<file path="src/rtl/if_fetch_pkg.sv">
// Shared types and constants for the instruction-fetch front end.
package if_fetch_pkg;

  typedef enum logic [1:0] {
    S_IDLE,
    S_ISSUE,
    S_STALL,
    S_DROP
  } fetch_state_e;

  localparam int unsigned INSTR_BYTES = 4;

endpackage

</file>
<file path="src/rtl/if_fetch_skid.sv">
// IF/ID output register plus one skid entry that absorbs a fetch landing while the consumer is frozen.
module if_fetch_skid #(
  parameter int unsigned W = 32
) (
  input  logic         clk,
  input  logic         rst_n,
  input  logic         clear_i,
  input  logic         load_i,
  input  logic         skid_load_i,
  input  logic         pop_i,
  input  logic         accept_i,
  input  logic [W-1:0] pc_i,
  input  logic [W-1:0] instr_i,
  output logic         valid_o,
  output logic [W-1:0] pc_o,
  output logic [W-1:0] instr_o
);

  logic         skid_vld_q;
  logic [W-1:0] skid_pc_q;
  logic [W-1:0] skid_instr_q;

  always_ff @(posedge clk or negedge rst_n) begin
    if (!rst_n) begin
      valid_o      <= 1'b0;
      pc_o         <= '0;
      instr_o      <= '0;
      skid_vld_q   <= 1'b0;
      skid_pc_q    <= '0;
      skid_instr_q <= '0;
    end else if (clear_i) begin
      valid_o    <= 1'b0;
      skid_vld_q <= 1'b0;
    end else begin
      if (load_i) begin
        valid_o <= 1'b1;
        pc_o    <= pc_i;
        instr_o <= instr_i;
      end else if (pop_i && skid_vld_q) begin
        // Consumer took the out entry this edge; the skid entry moves up.
        pc_o       <= skid_pc_q;
        instr_o    <= skid_instr_q;
        skid_vld_q <= 1'b0;
      end else if (accept_i) begin
        valid_o <= 1'b0;
      end
      if (skid_load_i) begin
        skid_vld_q   <= 1'b1;
        skid_pc_q    <= pc_i;
        skid_instr_q <= instr_i;
      end
    end
  end

endmodule

</file>
<file path="src/rtl/if_fetch_unit.sv">
// Instruction-fetch front end: PC, imem req/ready handshake, freeze and branch redirect.
// Optional IF_FETCH_PERF_EN adds perf_fetched / perf_bubbles counters.
module if_fetch_unit
  import if_fetch_pkg::*;
#(
  parameter int unsigned           BIT_NUMBER = 32,
  parameter logic [BIT_NUMBER-1:0] RESET_PC   = '0
) (
  input  logic                  clk,
  input  logic                  rst,
  input  logic                  freeze,
  input  logic                  branch_taken,
  input  logic [BIT_NUMBER-1:0] branch_addr,
  output logic                  imem_req,
  output logic [BIT_NUMBER-1:0] imem_addr,
  input  logic                  imem_ready,
  input  logic [BIT_NUMBER-1:0] imem_rdata,
  output logic [BIT_NUMBER-1:0] pc_out,
  output logic [BIT_NUMBER-1:0] instruction_out,
  output logic                  valid_out,
  output logic                  flush_out
`ifdef IF_FETCH_PERF_EN
  ,
  output logic [31:0]           perf_fetched,
  output logic [31:0]           perf_bubbles
`endif
);

  fetch_state_e          state_q, state_d;
  logic [BIT_NUMBER-1:0] pc_q, pc_d;
  logic [BIT_NUMBER-1:0] target_q, target_d;
  logic [BIT_NUMBER-1:0] pc_inc;
  logic                  req_q;
  logic                  ld_out, ld_skid, pop, clr, accept;

  assign pc_inc    = pc_q + BIT_NUMBER'(INSTR_BYTES);
  assign accept    = valid_out && !freeze;
  assign imem_req  = req_q;
  assign imem_addr = pc_q;
  assign flush_out = branch_taken;

  // Next-state and buffer control; branch_taken outranks freeze and ready.
  always_comb begin
    state_d  = state_q;
    pc_d     = pc_q;
    target_d = target_q;
    ld_out   = 1'b0;
    ld_skid  = 1'b0;
    pop      = 1'b0;
    clr      = 1'b0;
    case (state_q)
      S_IDLE: begin
        state_d = S_ISSUE;
        if (branch_taken) begin
          clr  = 1'b1;
          pc_d = branch_addr;
        end
      end
      S_ISSUE: begin
        if (branch_taken) begin
          clr      = 1'b1;
          target_d = branch_addr;
          if (imem_ready) pc_d = branch_addr;
          else            state_d = S_DROP;
        end else if (imem_ready) begin
          pc_d = pc_inc;
          if (!valid_out || !freeze) begin
            ld_out = 1'b1;
          end else begin
            ld_skid = 1'b1;
            state_d = S_STALL;
          end
        end
      end
      S_STALL: begin
        if (branch_taken) begin
          clr     = 1'b1;
          pc_d    = branch_addr;
          state_d = S_ISSUE;
        end else if (!freeze) begin
          pop     = 1'b1;
          state_d = S_ISSUE;
        end
      end
      S_DROP: begin
        if (branch_taken) begin
          clr      = 1'b1;
          target_d = branch_addr;
        end
        if (imem_ready) begin
          pc_d    = branch_taken ? branch_addr : target_q;
          state_d = S_ISSUE;
        end
      end
      default: state_d = S_IDLE;
    endcase
  end

  always_ff @(posedge clk or negedge rst) begin
    if (!rst) begin
      state_q  <= S_IDLE;
      pc_q     <= RESET_PC;
      target_q <= '0;
      req_q    <= 1'b0;
    end else begin
      state_q  <= state_d;
      pc_q     <= pc_d;
      target_q <= target_d;
      req_q    <= (state_d == S_ISSUE) || (state_d == S_DROP);
    end
  end

  if_fetch_skid #(.W(BIT_NUMBER)) u_skid (
    .clk        (clk),
    .rst_n      (rst),
    .clear_i    (clr),
    .load_i     (ld_out),
    .skid_load_i(ld_skid),
    .pop_i      (pop),
    .accept_i   (accept),
    .pc_i       (pc_inc),
    .instr_i    (imem_rdata),
    .valid_o    (valid_out),
    .pc_o       (pc_out),
    .instr_o    (instruction_out)
  );

`ifdef IF_FETCH_PERF_EN
  always_ff @(posedge clk or negedge rst) begin
    if (!rst) begin
      perf_fetched <= '0;
      perf_bubbles <= '0;
    end else begin
      if (accept)                 perf_fetched <= perf_fetched + 32'd1;
      if (!valid_out && !freeze)  perf_bubbles <= perf_bubbles + 32'd1;
    end
  end
`endif

endmodule
</file>
<file path="config.mk">
export PLATFORM = asap7
export DESIGN_NAME = if_fetch_unit
export DESIGN_NICKNAME = d
export VERILOG_FILES = /design/src/rtl/if_fetch_pkg.sv /design/src/rtl/if_fetch_skid.sv /design/src/rtl/if_fetch_unit.sv
export SDC_FILE = /design/constraint.sdc
export NUM_CORES = 1
export LEC_CHECK = 0
export ABC_CLOCK_PERIOD_IN_PS = 355
export BUFFER_PORTS_ARGS = -buffer_cell BUFx2_ASAP7_75t_R
export CAP_MARGIN = 20
export CORE_ASPECT_RATIO = 0.6
export CORE_MARGIN = 1.2
export CORE_UTILIZATION = 53
export CORNER = TC
export CTS_CLUSTER_SIZE = 8
export DETAILED_ROUTE_END_ITERATION = 10
export PLACE_DENSITY_LB_ADDON = 0.12
export SYNTH_ARGS = -nofsm -noshare
export SYNTH_HDL_FRONTEND = slang
export SYNTH_SLANG_ARGS = --single-unit
</file>
<file path="constraint.sdc">
# times in ps, capacitances in fF
create_clock -name clk -period 355 [get_ports clk]
set_clock_uncertainty 5 [all_clocks]
set_input_delay 0 -clock clk [delete_from_list [all_inputs] [get_ports clk]]
set_output_delay 0 -clock clk [all_outputs]
set_load 1 [all_outputs]
</file>
<file path="asap7_excerpts/config.mk">
# Excerpt of asap7/config.mk
# The design's config.mk overrides what is set with ?=.
export DONT_USE_CELLS          = *x1p*_ASAP7* *xp*_ASAP7*
export DONT_USE_CELLS          += SDF* ICG*
export PLACE_DENSITY ?= 0.60
export MIN_ROUTING_LAYER       ?= M2
export MIN_CLK_ROUTING_LAYER   ?= M4
export MAX_ROUTING_LAYER       ?= M7
</file>
<file path="asap7_excerpts/tech.lef">
# Excerpt of asap7/lef/asap7_tech_1x_201209.lef
LAYER M2
  TYPE ROUTING ;
  DIRECTION HORIZONTAL ;
  WIDTH 0.018 ;
  PITCH 0.045 0.036 ;
END M2
LAYER M3
  TYPE ROUTING ;
  DIRECTION VERTICAL ;
  PITCH 0.036 ;
  WIDTH 0.018 ;
END M3
LAYER M4
  TYPE ROUTING ;
  DIRECTION HORIZONTAL ;
  PITCH 0.048 ;
  WIDTH 0.024 ;
END M4
LAYER M5
  TYPE ROUTING ;
  DIRECTION VERTICAL ;
  PITCH 0.048 ;
  WIDTH 0.024 ;
END M5
LAYER M6
  TYPE ROUTING ;
  DIRECTION HORIZONTAL ;
  PITCH 0.064 ;
  WIDTH 0.032 ;
END M6
LAYER M7
  TYPE ROUTING ;
  DIRECTION VERTICAL ;
  PITCH 0.064 ;
  WIDTH 0.032 ;
  TYPE ROUTING ;
  DIRECTION VERTICAL ;
END M7
# Excerpt of asap7/lef/asap7sc7p5t_28_R_1x_220121a.lef
SITE asap7sc7p5t
  CLASS CORE ;
  SIZE 0.054 BY 0.270 ;
END asap7sc7p5t
</file>
<file path="asap7_excerpts/setRC.tcl">
# Excerpt of asap7/setRC.tcl
# Resistance in kohm and capacitance in fF, per um of wire. Final timing uses extracted values instead.
set_layer_rc -layer M2 -resistance 4.62311E-02 -capacitance 1.84542E-01
set_layer_rc -layer M3 -resistance 3.63251E-02 -capacitance 1.53955E-01
set_layer_rc -layer M4 -resistance 2.03083E-02 -capacitance 1.89434E-01
set_layer_rc -layer M5 -resistance 1.93005E-02 -capacitance 1.71593E-01
set_layer_rc -layer M6 -resistance 1.18619E-02 -capacitance 1.76146E-01
set_layer_rc -layer M7 -resistance 1.25311E-02 -capacitance 1.47030E-01
set_wire_rc -signal -resistance 3.23151E-02 -capacitance 1.73323E-01
set_wire_rc -clock -resistance 5.13971E-02 -capacitance 1.44549E-01
</file>
<file path="asap7_excerpts/cells.lib">
/* An excerpt, not the whole library; the values are those that the flow read. It holds, for a
   selection of cell families, the type with the most instances after synthesis of run 1. Some cells
   of the worst setup path after synthesis of run 1 are included. Delay tables are given for some
   arcs of that path, cut to the rows and columns near its slews and loads. Of an arc's conditions,
   only those that set its delay on the path are kept. Units and nominal conditions, the same in
   each file, are given once. Other cells, attributes and tables are omitted. */
/* asap7/lib/NLDM/asap7sc7p5t_AO_RVT_TT_nldm_211120.lib.gz */
library (asap7sc7p5t_AO_RVT_TT_nldm_211120) {
  delay_model : table_lookup;
  capacitive_load_unit (1,ff);
  leakage_power_unit : "1pW";
  time_unit : "1ps";
  voltage_unit : "1V";
  input_threshold_pct_fall : 50;
  input_threshold_pct_rise : 50;
  nom_temperature : 25;
  nom_voltage : 0.7;
  output_threshold_pct_fall : 50;
  output_threshold_pct_rise : 50;
  slew_lower_threshold_pct_fall : 10;
  slew_lower_threshold_pct_rise : 10;
  slew_upper_threshold_pct_fall : 90;
  slew_upper_threshold_pct_rise : 90;
  operating_conditions (PVT_0P7V_25C) {
    process : 1;
    temperature : 25;
    voltage : 0.7;
  }
  lu_table_template (delay_template_7x7_x1) {
    variable_1 : input_net_transition;
    variable_2 : total_output_net_capacitance;
  }
  cell (AO21x1_ASAP7_75t_R) {
    area : 0.08748;
    leakage_power () {
      value : 121.333;
    }
    pin (Y) {
      direction : output;
      function : "(A1 * A2) + (B)";
    }
    pin (A1) {
      direction : input;
      capacitance : 0.556025;
      rise_capacitance : 0.556025;
      fall_capacitance : 0.547479;
    }
    pin (A2) {
      direction : input;
      capacitance : 0.57002;
      rise_capacitance : 0.57002;
      fall_capacitance : 0.56961;
    }
    pin (B) {
      direction : input;
      capacitance : 0.570737;
      rise_capacitance : 0.56451;
      fall_capacitance : 0.570737;
    }
  }
  cell (AO221x1_ASAP7_75t_R) {
    area : 0.1458;
    pin (Y) {
      direction : output;
      function : "(A1 * A2) + (B1 * B2) + (C)";
      timing () {
        related_pin : "A2";
        timing_sense : positive_unate;
        timing_type : combinational;
        when : "(A1 * B1 * !B2 * !C)";
        cell_fall (delay_template_7x7_x1) {
          index_1 ("10, 20");
          index_2 ("0.72, 1.44");
          values ( \
            "30.7324, 34.3262", \
            "32.96, 36.5586" \
          );
        }
      }
    }
    pin (A1) {
      direction : input;
      capacitance : 0.47191;
      rise_capacitance : 0.464921;
      fall_capacitance : 0.47191;
    }
    pin (A2) {
      direction : input;
      capacitance : 0.437606;
      rise_capacitance : 0.435392;
      fall_capacitance : 0.437606;
    }
    pin (B1) {
      direction : input;
      capacitance : 0.517836;
      rise_capacitance : 0.517645;
      fall_capacitance : 0.517836;
    }
    pin (B2) {
      direction : input;
      capacitance : 0.484954;
      rise_capacitance : 0.484954;
      fall_capacitance : 0.479405;
    }
    pin (C) {
      direction : input;
      capacitance : 0.481658;
      rise_capacitance : 0.475252;
      fall_capacitance : 0.481658;
    }
  }
}
/* asap7/lib/NLDM/asap7sc7p5t_INVBUF_RVT_TT_nldm_220122.lib.gz */
library (asap7sc7p5t_INVBUF_RVT_TT_nldm_211120) {
  lu_table_template (delay_template_7x7_x1) {
    variable_1 : input_net_transition;
    variable_2 : total_output_net_capacitance;
  }
  cell (BUFx3_ASAP7_75t_R) {
    area : 0.08748;
    pin (Y) {
      direction : output;
      function : "A";
      timing () {
        related_pin : "A";
        timing_sense : positive_unate;
        timing_type : combinational;
        cell_fall (delay_template_7x7_x1) {
          index_1 ("5, 10, 20");
          index_2 ("5.76, 11.52");
          values ( \
            "22.6254, 29.2754", \
            "24.3236, 30.9962", \
            "27.9728, 34.4761" \
          );
        }
      }
    }
    pin (A) {
      direction : input;
      capacitance : 0.62959;
      rise_capacitance : 0.62959;
      fall_capacitance : 0.629566;
    }
  }
  cell (BUFx6f_ASAP7_75t_R) {
    area : 0.1458;
    pin (Y) {
      direction : output;
      function : "A";
      timing () {
        related_pin : "A";
        timing_sense : positive_unate;
        timing_type : combinational;
        cell_fall (delay_template_7x7_x1) {
          index_1 ("10, 20, 40");
          index_2 ("2.88, 5.76, 11.52");
          values ( \
            "17.6858, 19.9362, 23.7036", \
            "21.2604, 23.4789, 27.2467", \
            "27.2737, 29.6023, 33.501" \
          );
        }
      }
    }
    pin (A) {
      direction : input;
      capacitance : 1.20287;
      rise_capacitance : 1.20169;
      fall_capacitance : 1.20287;
    }
  }
  cell (INVx1_ASAP7_75t_R) {
    area : 0.04374;
    leakage_power () {
      value : 51.1588;
    }
    pin (Y) {
      direction : output;
      function : "!A";
    }
    pin (A) {
      direction : input;
      capacitance : 0.619928;
      rise_capacitance : 0.619928;
      fall_capacitance : 0.619647;
    }
  }
}
/* asap7/lib/NLDM/asap7sc7p5t_SEQ_RVT_TT_nldm_220123.lib */
library (asap7sc7p5t_SEQ_RVT_TT_nldm_220123) {
  lu_table_template (delay_template_7x7) {
    variable_1 : input_net_transition;
    variable_2 : total_output_net_capacitance;
  }
  cell (DFFASRHQNx1_ASAP7_75t_R) {
    area : 0.37908;
    leakage_power () {
      value : 288.555;
    }
    pin (QN) {
      direction : output;
      function : "IQN";
      timing () {
        related_pin : "CLK";
        timing_sense : non_unate;
        timing_type : rising_edge;
        cell_fall (delay_template_7x7) {
          index_1 ("5, 10, 20");
          index_2 ("2.88, 5.76");
          values ( \
            "67.2161, 80.6453", \
            "68.9454, 82.3745", \
            "72.3062, 85.7377" \
          );
        }
      }
    }
    pin (CLK) {
      direction : input;
      capacitance : 0.462899;
      rise_capacitance : 0.462899;
      fall_capacitance : 0.461096;
    }
    pin (D) {
      direction : input;
      capacitance : 0.561679;
      rise_capacitance : 0.561679;
      fall_capacitance : 0.558755;
    }
    pin (RESETN) {
      direction : input;
      capacitance : 0.73979;
      rise_capacitance : 0.73979;
      fall_capacitance : 0.737324;
    }
    pin (SETN) {
      direction : input;
      capacitance : 1.07945;
      rise_capacitance : 1.07724;
      fall_capacitance : 1.07945;
    }
    ff (IQN,IQNN) {
      clear : "!SETN";
      clocked_on : "CLK";
      next_state : "!D";
      preset : "!RESETN";
    }
  }
}
/* asap7/lib/NLDM/asap7sc7p5t_SIMPLE_RVT_TT_nldm_211120.lib.gz */
library (asap7sc7p5t_SIMPLE_RVT_TT_nldm_211120) {
  lu_table_template (delay_template_7x7_x1) {
    variable_1 : input_net_transition;
    variable_2 : total_output_net_capacitance;
  }
  cell (NOR2x1_ASAP7_75t_R) {
    area : 0.08748;
    leakage_power () {
      value : 82.0628;
    }
    pin (Y) {
      direction : output;
      function : "(!A * !B)";
    }
    pin (A) {
      direction : input;
      capacitance : 1.00136;
      rise_capacitance : 0.963743;
      fall_capacitance : 1.00136;
    }
    pin (B) {
      direction : input;
      capacitance : 1.01718;
      rise_capacitance : 1.01718;
      fall_capacitance : 1.01471;
    }
  }
  cell (OR3x1_ASAP7_75t_R) {
    area : 0.08748;
    pin (Y) {
      direction : output;
      function : "(A) + (B) + (C)";
      timing () {
        related_pin : "C";
        timing_sense : positive_unate;
        timing_type : combinational;
        cell_fall (delay_template_7x7_x1) {
          index_1 ("10, 20");
          index_2 ("0.72, 1.44");
          values ( \
            "29.074, 32.6708", \
            "31.1625, 34.7543" \
          );
        }
      }
    }
    pin (A) {
      direction : input;
      capacitance : 0.591509;
      rise_capacitance : 0.591509;
      fall_capacitance : 0.589412;
    }
    pin (B) {
      direction : input;
      capacitance : 0.553062;
      rise_capacitance : 0.541743;
      fall_capacitance : 0.553062;
    }
    pin (C) {
      direction : input;
      capacitance : 0.553348;
      rise_capacitance : 0.540973;
      fall_capacitance : 0.553348;
    }
  }
  cell (OR5x1_ASAP7_75t_R) {
    area : 0.11664;
    pin (Y) {
      direction : output;
      function : "(A) + (B) + (C) + (D) + (E)";
      timing () {
        related_pin : "B";
        timing_sense : positive_unate;
        timing_type : combinational;
        cell_fall (delay_template_7x7_x1) {
          index_1 ("40, 80");
          index_2 ("0.72, 1.44");
          values ( \
            "47.8563, 52.3407", \
            "55.5851, 60.2643" \
          );
        }
      }
    }
    pin (A) {
      direction : input;
      capacitance : 0.516661;
      rise_capacitance : 0.516661;
      fall_capacitance : 0.515297;
    }
    pin (B) {
      direction : input;
      capacitance : 0.469667;
      rise_capacitance : 0.458156;
      fall_capacitance : 0.469667;
    }
    pin (C) {
      direction : input;
      capacitance : 0.468006;
      rise_capacitance : 0.456165;
      fall_capacitance : 0.468006;
    }
    pin (D) {
      direction : input;
      capacitance : 0.468636;
      rise_capacitance : 0.457041;
      fall_capacitance : 0.468636;
    }
    pin (E) {
      direction : input;
      capacitance : 0.505944;
      rise_capacitance : 0.493509;
      fall_capacitance : 0.505944;
    }
  }
}
</file>
* Cells and area after synthesis of run 1, for the excerpt's cell types
** Cells by type
- DFFASRHQNx1 :: number 196, area 74.300 um^2
- NOR2x1 :: number 150, area 13.122 um^2
- AO21x1 :: number 126, area 11.022 um^2
- INVx1 :: number 108, area 4.724 um^2
- AO221x1 :: number 34, area 4.957 um^2
- OR3x1 :: number 20, area 1.750 um^2
- OR5x1 :: number 8, area 0.933 um^2
- BUFx3 :: number 4, area 0.350 um^2
- BUFx6f :: number 2, area 0.292 um^2
- types not in the excerpt (27) :: number 324, area 35.867 um^2
- all cells :: number 972, area 147.316 um^2

* Slew, load and delay along the worst setup path after synthesis of run 1
No wires, ideal clock.
** Launch
- Kind :: reg-to-reg
- Launch clock arrival :: 0.0 ps
** Arc by arc
- DFFASRHQNx1 :: pins CLK to QN, transitions rise to fall, slew at the input 0.0 ps, fanout 6, output load 4.38 fF, arc delay 72.5 ps
- OR5x1 :: pins B to Y, transitions fall to fall, slew at the input 47.7 ps, fanout 1, output load 1.20 fF, arc delay 52.4 ps
- BUFx6f :: pins A to Y, transitions fall to fall, slew at the input 20.2 ps, fanout 10, output load 8.29 fF, arc delay 25.2 ps
- OR3x1 :: pins C to Y, transitions fall to fall, slew at the input 14.2 ps, fanout 1, output load 0.53 fF, arc delay 29.0 ps
- BUFx2 :: pins A to Y, transitions fall to fall, slew at the input 11.5 ps, fanout 8, output load 5.16 fF, arc delay 27.9 ps
- OR3x1 :: pins B to Y, transitions fall to fall, slew at the input 21.7 ps, fanout 1, output load 0.63 fF, arc delay 30.9 ps
- BUFx3 :: pins A to Y, transitions fall to fall, slew at the input 11.7 ps, fanout 8, output load 6.04 fF, arc delay 25.2 ps
- AO221x1 :: pins A2 to Y, transitions fall to fall, slew at the input 18.1 ps, fanout 1, output load 1.12 fF, arc delay 34.5 ps
- AOI22x1 :: pins B2 to Y, transitions fall to rise, slew at the input 15.1 ps, fanout 1, output load 0.56 fF, arc delay 14.0 ps
** End of the path
- Arrival time :: 311.7 ps
- Required time :: 322.2 ps
- Setup slack :: 10.4 ps

==> impl_metrics.tcl, run 1 <==
set metrics [dict create \
    pre_cts_slack_ps 30.1 \
    drv_cap 0 \
    avgSynthCellArea_um2 0.152 \
    fin_setup_tns_ps 0 \
    crit_path_end_kind "register" \
    power.density_nw_per_um2 11300 \
    min_path_cells 5 \
    start_kind "register" \
    io_pins 168 \
    ant_nets 0 \
    fp.dieW_um 23.9 \
    vias 12449 \
    diodes 0 \
    peakVddDrop_mv 7.35 \
    yosysUniqueCellTypes 36 \
    synth_commonest_cells "DFFASRHQNx1, NOR2x1, AO21x1" \
    dr.pass1.iters 4 \
    synthTopCellsByArea "DFFASRHQNx1, NOR2x1, AO21x1, OAI22x1, BUFx2" \
    viasPerCell 7.09 \
    die_h_um 15.3 \
    status "finished, final reports clean" \
    maxSlewViolCount 0 \
    num_rows 47 \
    placed_cells 1408 \
    synth_top_area_frac 0.504 \
    hold_start "branch_taken" \
    drcViolationCount 0 \
    maxSlewHeadroom 0.392 \
    p_leak_uw 0.139 \
    cts_buffers 17 \
    worst-path-max-fanout 6 \
    timing.rr.start "imem_addr[21]" \
    hold_violations 0 \
    cts_buffer_depth 2 \
    drive_gt1_frac 0.398 \
    ys_seq_elements 196 \
    m3WireLength_um 1760 \
    clk-insertion-delay-late_ps 82 \
    core_um2 272 \
    netlist_area_um2 147 \
    grt_pass1_vias 11003 \
    rsz0062_at_grt "false" \
    synth_most_common_cell "DFFASRHQNx1" \
    dp_hpwl_um 2520 \
    grt_first_pass_wirelength_um 5770 \
    crit_required_ps 422 \
    route.detailed.wl_per_inst_um 2.16 \
    place_congestion 0.577 \
    fin_cells 1757 \
    path_clk_slew_ps 14 \
    m4_length_um 517 \
    ys.flop_type "DFFASRHQNx1" \
    ys.warnings.count 1 \
    tightestPinTransition_ps 194 \
    cts_root_buf "BUFx8" \
    drt_first_iter_violations 376 \
    ys_seq_area_frac 0.504 \
    yosys.area.top_type "DFFASRHQNx1" \
    min_path_type "in2reg" \
    postLayoutCoreUtil 0.741 \
    fmax_mhz 3020 \
    area_growth_pct 36.9 \
    fin_nets 1720 \
    tritoncts "done" \
    finalWorstSetupSlack_ps 24.2 \
    crit_type "reg2reg" \
    portBuffers 167 \
    clock_sinks 196 \
    grt_max_degree 80 \
    synth_cells 972 \
    wl_um 3790 \
    grt_use_total 0.125 \
    fp.dieArea_um2 366 \
    min_period_ps 331 \
    hold_end "imem_addr[1]" \
    async_flop_share 1.00 \
    period_share 0.932 \
    reg2reg_depth 5 \
    start_util 0.542 \
    r2r-end "imem_addr[30]" \
    rrSetupSlack_ps 24 \
    setup_viol 0 \
    critPathArrivalTime_ps 398 \
    htree_levels 4 \
    overflow 0 \
    wl_m2_um 1370 \
]
## kinds of logic after synthesis
group | count (synthesis) | synth area share
AO/OA/AOI/OAI | 302 | 0.240
XOR/XNOR | 15 | 0.0163
buffers and inverters | 187 | 0.0724
flip-flops | 196 | 0.504
other | 1 | 0.000297
AND/OR/NAND/NOR | 271 | 0.167
## how the worst max path moves through the flow
stage / endpoint / cells past startpoint / start / slack, ps
floorplan: imem_addr[18] / 8 / imem_addr[3] / 10
global placement: imem_addr[30] / 5 / imem_addr[6] / 32
detailed placement: imem_addr[30] / 5 / imem_addr[6] / 30
CTS: imem_addr[30] / 5 / imem_addr[6] / 24
global route: u_skid.skid_instr_q[14] / 6 / state_q[1] / 19
finish: imem_addr[30] / 5 / imem_addr[21] / 24
## worst max-delay path, stage by stage (launching register included)
cell	delay, ps
DFFASRHQNx1	60
OR4x1	49
OR5x1	62
OR4x2	60
OR5x1	49
OA211x2	36
## area by class of cell
type                    instances  area [um2]
well taps                      94        2.74
fillers                      1303        70.3
repair buffers                543        41.8
multi-input cells             588        62.3
inverters                     109        4.78
clock buffers                  26        6.79
flip-flops and latches        196        74.3
tie cells                     196        8.57
clock inverters                 5       0.423
## power breakdown
| group | leakage (uW) | internal [uW] | switching, uW |
|---|---|---|---|
| clock | 0.0110 | 405 | 258 |
| combinational | 0.0924 | 377 | 322 |
| sequential | 0.0351 | 794 | 125 |
## state kept, by name, indices dropped and copies added, names as in the netlist
register,count
imem_addr,32
target_q,32
u_skid.instr_o,32
u_skid.pc_o,32
u_skid.skid_instr_q,32
u_skid.skid_pc_q,32
state_q,2
u_skid.skid_vld_q,1
u_skid.valid_o,1
## per-stage QoR
step	hold slack, ps	total power (uW)	area [um2]
2_1_floorplan	-26.2	1330	156
4_1_cts	-37.3	2270	200
3_5_place_dp	21.4	1520	171
6_report	3.07	2280	202
3_3_place_gp	21.2	1520	171
5_1_grt	2.49	2350	202
## layer usage
metal,up-vias,GRT usage,share of wire
M7,-,0,0
M6,0,0,0
M5,0,0.0327,0.037
M4,147,0.0324,0.14
M3,1043,0.235,0.46
M2,6802,0.314,0.36
M1,4457,-,-
## layout by cell type (no fill, tap or decap), types with 12 or more instances in the layout
cell type    netlist  routed
OAI21x1           12      12
OR3x1             20      20
AOI22x1           17      17
INVx1            108     108
AO221x1           34      34
DFFASRHQNx1      196     196
BUFx2             72     485
AOI21x1           16      16
NOR2x1           150     150
OAI22x1           47      47
AO21x1           126     126
NAND2x1           38      38
OA21x2            21      21
XNOR2x2           15      15
BUFx16f            0      16
BUFx3              4      42
BUFx6f             2      15
TIEHIx1            1     196
AND2x2            15      15
## timing repair
item	CTS	global route
hold buffers	290	28
hold endpoints to repair	214	38
setup buffers	0	0
Power figures use the tool's default switching activity.
==> run 2: changes to the inputs <==
--- a/config.mk
+++ b/config.mk
@@ -5,6 +5,7 @@
 export SDC_FILE = /design/constraint.sdc
 export NUM_CORES = 1
 export LEC_CHECK = 0
+export ABC_AREA = 1
 export ABC_CLOCK_PERIOD_IN_PS = 355
 export BUFFER_PORTS_ARGS = -buffer_cell BUFx2_ASAP7_75t_R
 export CAP_MARGIN = 20
==> run 2 against run 1 <==
Net effect: final area up 6.7%; core utilization is 1.4 points lower; critical endpoint is now u_skid.instr_o[31]; first-iteration DRC count fell by 47%; register-to-register slack got worse by 21 ps; worst hold slack better by 1.1 ps; flip-flop and latch count is the same; non-clock buffer count grew 14.
==> impl_metrics.tcl, run 2 <==
set metrics [dict create \
    status "finished, final reports clean" \
    period_share 0.992 \
    setup_viol 0 \
    power.density_nw_per_um2 10800 \
    die_h_um 15.8 \
    drv_cap 0 \
    worst-path-max-fanout 31 \
    min_period_ps 352 \
    start_kind "register" \
    yosysUniqueCellTypes 31 \
    layout_commonest_cell "BUFx2" \
    clk-insertion-delay-late_ps 82 \
    m4_length_um 452 \
    hold_start "imem_ready" \
    maxSlewViolCount 0 \
    multi_input_area_um2 73.0 \
    synth_cells 1101 \
    drcViolationCount 0 \
    fin_nets 1872 \
    fmax_mhz 2840 \
    cts_buffers 17 \
    grt_pass1_vias 11958 \
    place_congestion 0.563 \
    fillers 1486 \
    avgSynthCellArea_um2 0.145 \
    synthTopCellsByArea "DFFASRHQNx1, NOR2x1, AO21x1, AOI22x1, NAND2x1" \
    dp_hpwl_um 2500 \
    fin_setup_tns_ps 0 \
    grt_first_pass_wirelength_um 6080 \
    path_clk_slew_ps 15 \
    wl_um 3880 \
    diodes 0 \
    overflow 0 \
    wl_m2_um 1370 \
    fp.dieArea_um2 393 \
    m3WireLength_um 1900 \
    synth_commonest_cells "DFFASRHQNx1, NOR2x1, INVx1" \
    route.detailed.wl_per_inst_um 2.03 \
    dr.pass1.iters 4 \
    ys.warnings.count 1 \
    ys_seq_area_frac 0.466 \
    tightestPinTransition_ps 256 \
    htree_levels 4 \
    num_rows 49 \
    ys.flop_type "DFFASRHQNx1" \
    rrSetupSlack_ps 3 \
    total_power_uw 2320 \
    hold_violations 0 \
    grt_use_total 0.121 \
    p_leak_uw 0.143 \
    fp.dieW_um 24.8 \
    viasPerCell 6.76 \
    hold_end "u_skid.valid_o" \
    drt_first_iter_violations 198 \
    crit_type "reg2reg" \
    timing.rr.start "state_q[1]" \
    reg2reg_depth 9 \
    io_pins 168 \
    drive_gt1_frac 0.351 \
    async_flop_share 1.00 \
    min_path_type "in2reg" \
    area_growth_pct 34.9 \
    cts_buffer_depth 2 \
    tritoncts "done" \
    portBuffers 167 \
    mostFrequentLayoutCells "BUFx2, NOR2x1, DFFASRHQNx1, TIEHIx1, INVx1" \
    crit_path_end_kind "register" \
    peakVddDrop_mv 4.99 \
    synth_top_area_frac 0.466 \
    clock_sinks 196 \
    r2r-end "u_skid.instr_o[31]" \
    cts_root_buf "BUFx8" \
    vias 12937 \
    crit_required_ps 421 \
    min_path_cells 6 \
    start_util 0.539 \
    critPathArrivalTime_ps 419 \
    ant_nets 0 \
    netlist_area_um2 160 \
    rsz0062_at_grt "false" \
    grt_max_degree 66 \
    yosys.area.top_type "DFFASRHQNx1" \
    maxSlewHeadroom 0.200 \
    regArea_um2 74.3 \
    core_um2 296 \
    ys_seq_elements 196 \
]
-- run 2: how the worst max path moves through the flow --
stage                             from            endpoint  slack (ps)  depth (start not counted)
after floorplan           imem_addr[2]     u_skid.pc_o[25]          41                          8
after CTS                   state_q[1]  u_skid.instr_o[22]           2                          9
final                       state_q[1]  u_skid.instr_o[31]           3                          9
after global routing        state_q[1]  u_skid.instr_o[22]         0.2                          9
after global placement      state_q[0]      u_skid.pc_o[2]          37                          7
after detailed placement    state_q[0]      u_skid.pc_o[2]          31                          7
-- run 2: where the power goes --
| group | switching, uW | internal (uW) | total, uW | leakage (uW) |
|---|---|---|---|---|
| Combinational | 403 | 363 | 766 | 0.0975 |
| Clock | 285 | 363 | 648 | 0.0105 |
| Sequential | 116 | 788 | 903 | 0.0347 |
| Total | 803 | 1510 | 2320 | 0.143 |
-- run 2: layout make-up --
type	instances	share of cell area
clock buffer	20	0.0269
multi-input combinational	677	0.339
sequential	196	0.345
tie	196	0.0398
timing repair buffer	557	0.195
tap	98	0.0133
clock inverter	12	0.00820
inverter	158	0.0326
-- run 2: worst max-delay path, cell delays in order, from the launching register on --
cell         delay [ps]
DFFASRHQNx1          78
NAND2x2              31
NOR2x2               18
NAND2x2              21
NOR2x2               22
BUFx5                46
AOI22x1              33
BUFx2                26
OAI21x1              10
BUFx2                24
-- run 2: what timing repair did --
item / 4_1_cts / 5_1_grt
endpoints found under the setup margin: 0 / 17
hold buffers: 312 / 47
setup buffers: 0 / 2
endpoints found under the hold margin: 230 / 37
-- run 2: cells by family (layout without fill, tap and decap cells) --
logic type / after synthesis / count (layout) / synth area share
xor+xnor: 13 / 13 / 0.0131
other cells: 1 / 196 / 0.000274
buf+inv: 227 / 747 / 0.0767
simple gates: 327 / 327 / 0.189
compound gates: 337 / 337 / 0.255
flops: 196 / 196 / 0.466
-- run 2: layer usage --
layer | vias to the layer above | share of wire | GRT usage
M1 | 4795 | - | -
M2 | 7059 | 0.35 | 0.279
M3 | 926 | 0.49 | 0.245
M4 | 155 | 0.12 | 0.0351
M5 | 2 | 0.039 | 0.0310
M6 | 0 | 0 | 0
M7 | - | 0 | 0
-- run 2: through the flow --
step                instance area (um2)  instances  utilization  setup slack (ps)  hold WS, ps
floorplan                           168       1296            -              40.5        -26.2
global placement                    181       1521        0.613              37.2         17.2
detailed placement                  181       1521        0.613              31.2         14.9
CTS                                 212       1865        0.715              2.23        -48.7
global route                        215       1914        0.728             0.210         3.21
finish                              215       1914        0.728              2.79         4.16
==> run 3: changes to the inputs <==
--- a/config.mk
+++ b/config.mk
@@ -11,7 +11,7 @@
 export CAP_MARGIN = 20
 export CORE_ASPECT_RATIO = 0.6
 export CORE_MARGIN = 1.2
-export CORE_UTILIZATION = 53
+export CORE_UTILIZATION = 40
 export CORNER = TC
 export CTS_CLUSTER_SIZE = 8
 export DETAILED_ROUTE_END_ITERATION = 10
==> run 3 against run 2 <==
Net effect: clock power about the same; routed wire length rose by 0.44%; worst hold slack got worse by 1.6 ps; worst setup slack improved by 8.5 ps; critical path type unchanged; largest power group unchanged.
==> impl_metrics.tcl, run 3 (synthesized netlist as in run 2, its figures left out) <==
set metrics [dict create \
    start_kind "register" \
    portBuffers 167 \
    crit_path_end_kind "register" \
    num_rows 56 \
    drcViolationCount 0 \
    rrSetupSlack_ps 11 \
    area_growth_pct 34.8 \
    min_path_cells 6 \
    power.density_nw_per_um2 10700 \
    clock_sinks 196 \
    htree_levels 4 \
    place_congestion 0.556 \
    r2r-end "imem_addr[15]" \
    fillers 2131 \
    fmax_mhz 2910 \
    die_h_um 17.9 \
    maxSlewHeadroom 0.216 \
    dp_hpwl_um 2680 \
    drt_first_iter_violations 172 \
    rsz0062_at_grt "false" \
    worst-path-max-fanout 5 \
    viasPerCell 6.53 \
    busiest_layer "M2" \
    critPathArrivalTime_ps 399 \
    clk-insertion-delay-late_ps 82 \
    pre_cts_slack_ps 13.0 \
    start_util 0.410 \
    core_um2 389 \
    grt_pass1_vias 11773 \
    setup_viol 0 \
    cts_setup_buffers 0 \
    fin_setup_tns_ps 0 \
    hold_start "imem_rdata[8]" \
    grt_first_pass_wirelength_um 6110 \
    fin_nets 1855 \
    tightestPinTransition_ps 251 \
    dr.pass1.iters 4 \
    mostFrequentLayoutCells "BUFx2, NOR2x1, DFFASRHQNx1, TIEHIx1, INVx1" \
    diodes 0 \
    drv_cap 0 \
    tritoncts "done" \
    m3_usage 0.183 \
    grt_max_degree 72 \
    wl_m2_um 1570 \
    finalWorstSetupSlack_ps 11.3 \
    hold_violations 0 \
    reg2reg_depth 8 \
    layout_commonest_cell "BUFx2" \
    min_period_ps 344 \
    p_leak_uw 0.142 \
    status "finished, final reports clean" \
    wl_um 3890 \
    ant_nets 0 \
    crit_type "reg2reg" \
    final_area_um2 215 \
    min_path_type "in2reg" \
    drive_gt1_frac 0.345 \
    cts_buffer_depth 2 \
    period_share 0.968 \
    fp.dieArea_um2 504 \
    crit_start "imem_addr[3]" \
    m4_length_um 312 \
    timing.rr.start "imem_addr[3]" \
    overflow 0 \
    grt_util_m2 0.233 \
    crit_end "imem_addr[15]" \
    cts_root_buf "BUFx8" \
    io_pins 168 \
    path_clk_slew_ps 20 \
    maxSlewViolCount 0 \
    dpl_cell_area_um2 183 \
    cts_buffers 17 \
    peakVddDrop_mv 5.08 \
    grt_use_total 0.0940 \
    route.detailed.wl_per_inst_um 2.01 \
    fp.dieW_um 28.2 \
    crit_required_ps 411 \
    grtUsagem4 0.0205 \
    vias 12674 \
    m3WireLength_um 1870 \
]
-- run 3: cell count changes in the layout (fill, tap and decap cells not counted), moves of 2 or more --
cell	previous run	this run
BUFx6f	11	13
BUFx3	18	11
INVx4	3	6
INVx6	0	2
INVx3	5	3
BUFx8	2	4
CKINVDCx5p33	2	0
BUFx10	3	1
BUFx2	525	512
-- run 3: layout make-up --
type                            instances  area [um2]  area share
Clock inverter                         12        1.20     0.00556
Clock buffer                           20        5.73      0.0266
Timing Repair Buffer                  540        41.2       0.191
Multi-Input combinational cell        677        73.0       0.339
Tap cell                              141        4.11      0.0191
Inverter                              158        7.04      0.0327
Tie cell                              196        8.57      0.0399
Sequential cell                       196        74.3       0.345
-- run 3: worst min-delay path by stage --
stage | to | slack (ps)
finish | u_skid.skid_instr_q[8] | 3
global route | u_skid.skid_instr_q[8] | 0.01
CTS | imem_addr[3] | -12
detailed placement | u_skid.instr_o[22] | 20
global placement | u_skid.instr_o[23] | 19
floorplan | imem_addr[0] | -26
-- run 3: layer usage --
| layer | vias up | part of all wire |
|---|---|---|
| M5 | 0 | 0.036 |
| M6 | 0 | 0 |
| M7 | - | 0 |
| M2 | 7066 | 0.40 |
| M4 | 151 | 0.080 |
| M1 | 4761 | - |
| M3 | 696 | 0.48 |
-- run 3: critical path: stages, from the launching register on --
cell         delay [ps]
DFFASRHQNx1          68
NOR2x1               33
NAND2x1              46
NOR2x1               38
NAND2x1              43
XOR2x2               37
NAND2x1              12
AOI21x1              15
BUFx2                20
-- run 3: per-stage QoR --
step / cells / power (uW) / util / hold WS, ps
after floorplan: 1296 / 1380 / - / -26.2
after global placement: 1562 / 1560 / 0.470 / 18.8
after detailed placement: 1562 / 1560 / 0.470 / 20.4
after CTS: 1914 / 2310 / 0.548 / -11.5
after global routing: 1940 / 2380 / 0.553 / 0.0123
final: 1940 / 2300 / 0.553 / 2.53
-- run 3: timing repair --
action / CTS / global route
endpoints found under the hold margin: 194 / 26
hold buffers: 320 / 26
setup endpoints to repair: 0 / 20
-- run 3: report_power, final --
| part | switching (uW) | total, uW | leakage [uW] | internal [uW] |
|---|---|---|---|---|
| logic | 395 | 750 | 0.0970 | 355 |
| clock network | 287 | 646 | 0.0105 | 359 |
| registers | 113 | 900 | 0.0347 | 787 |
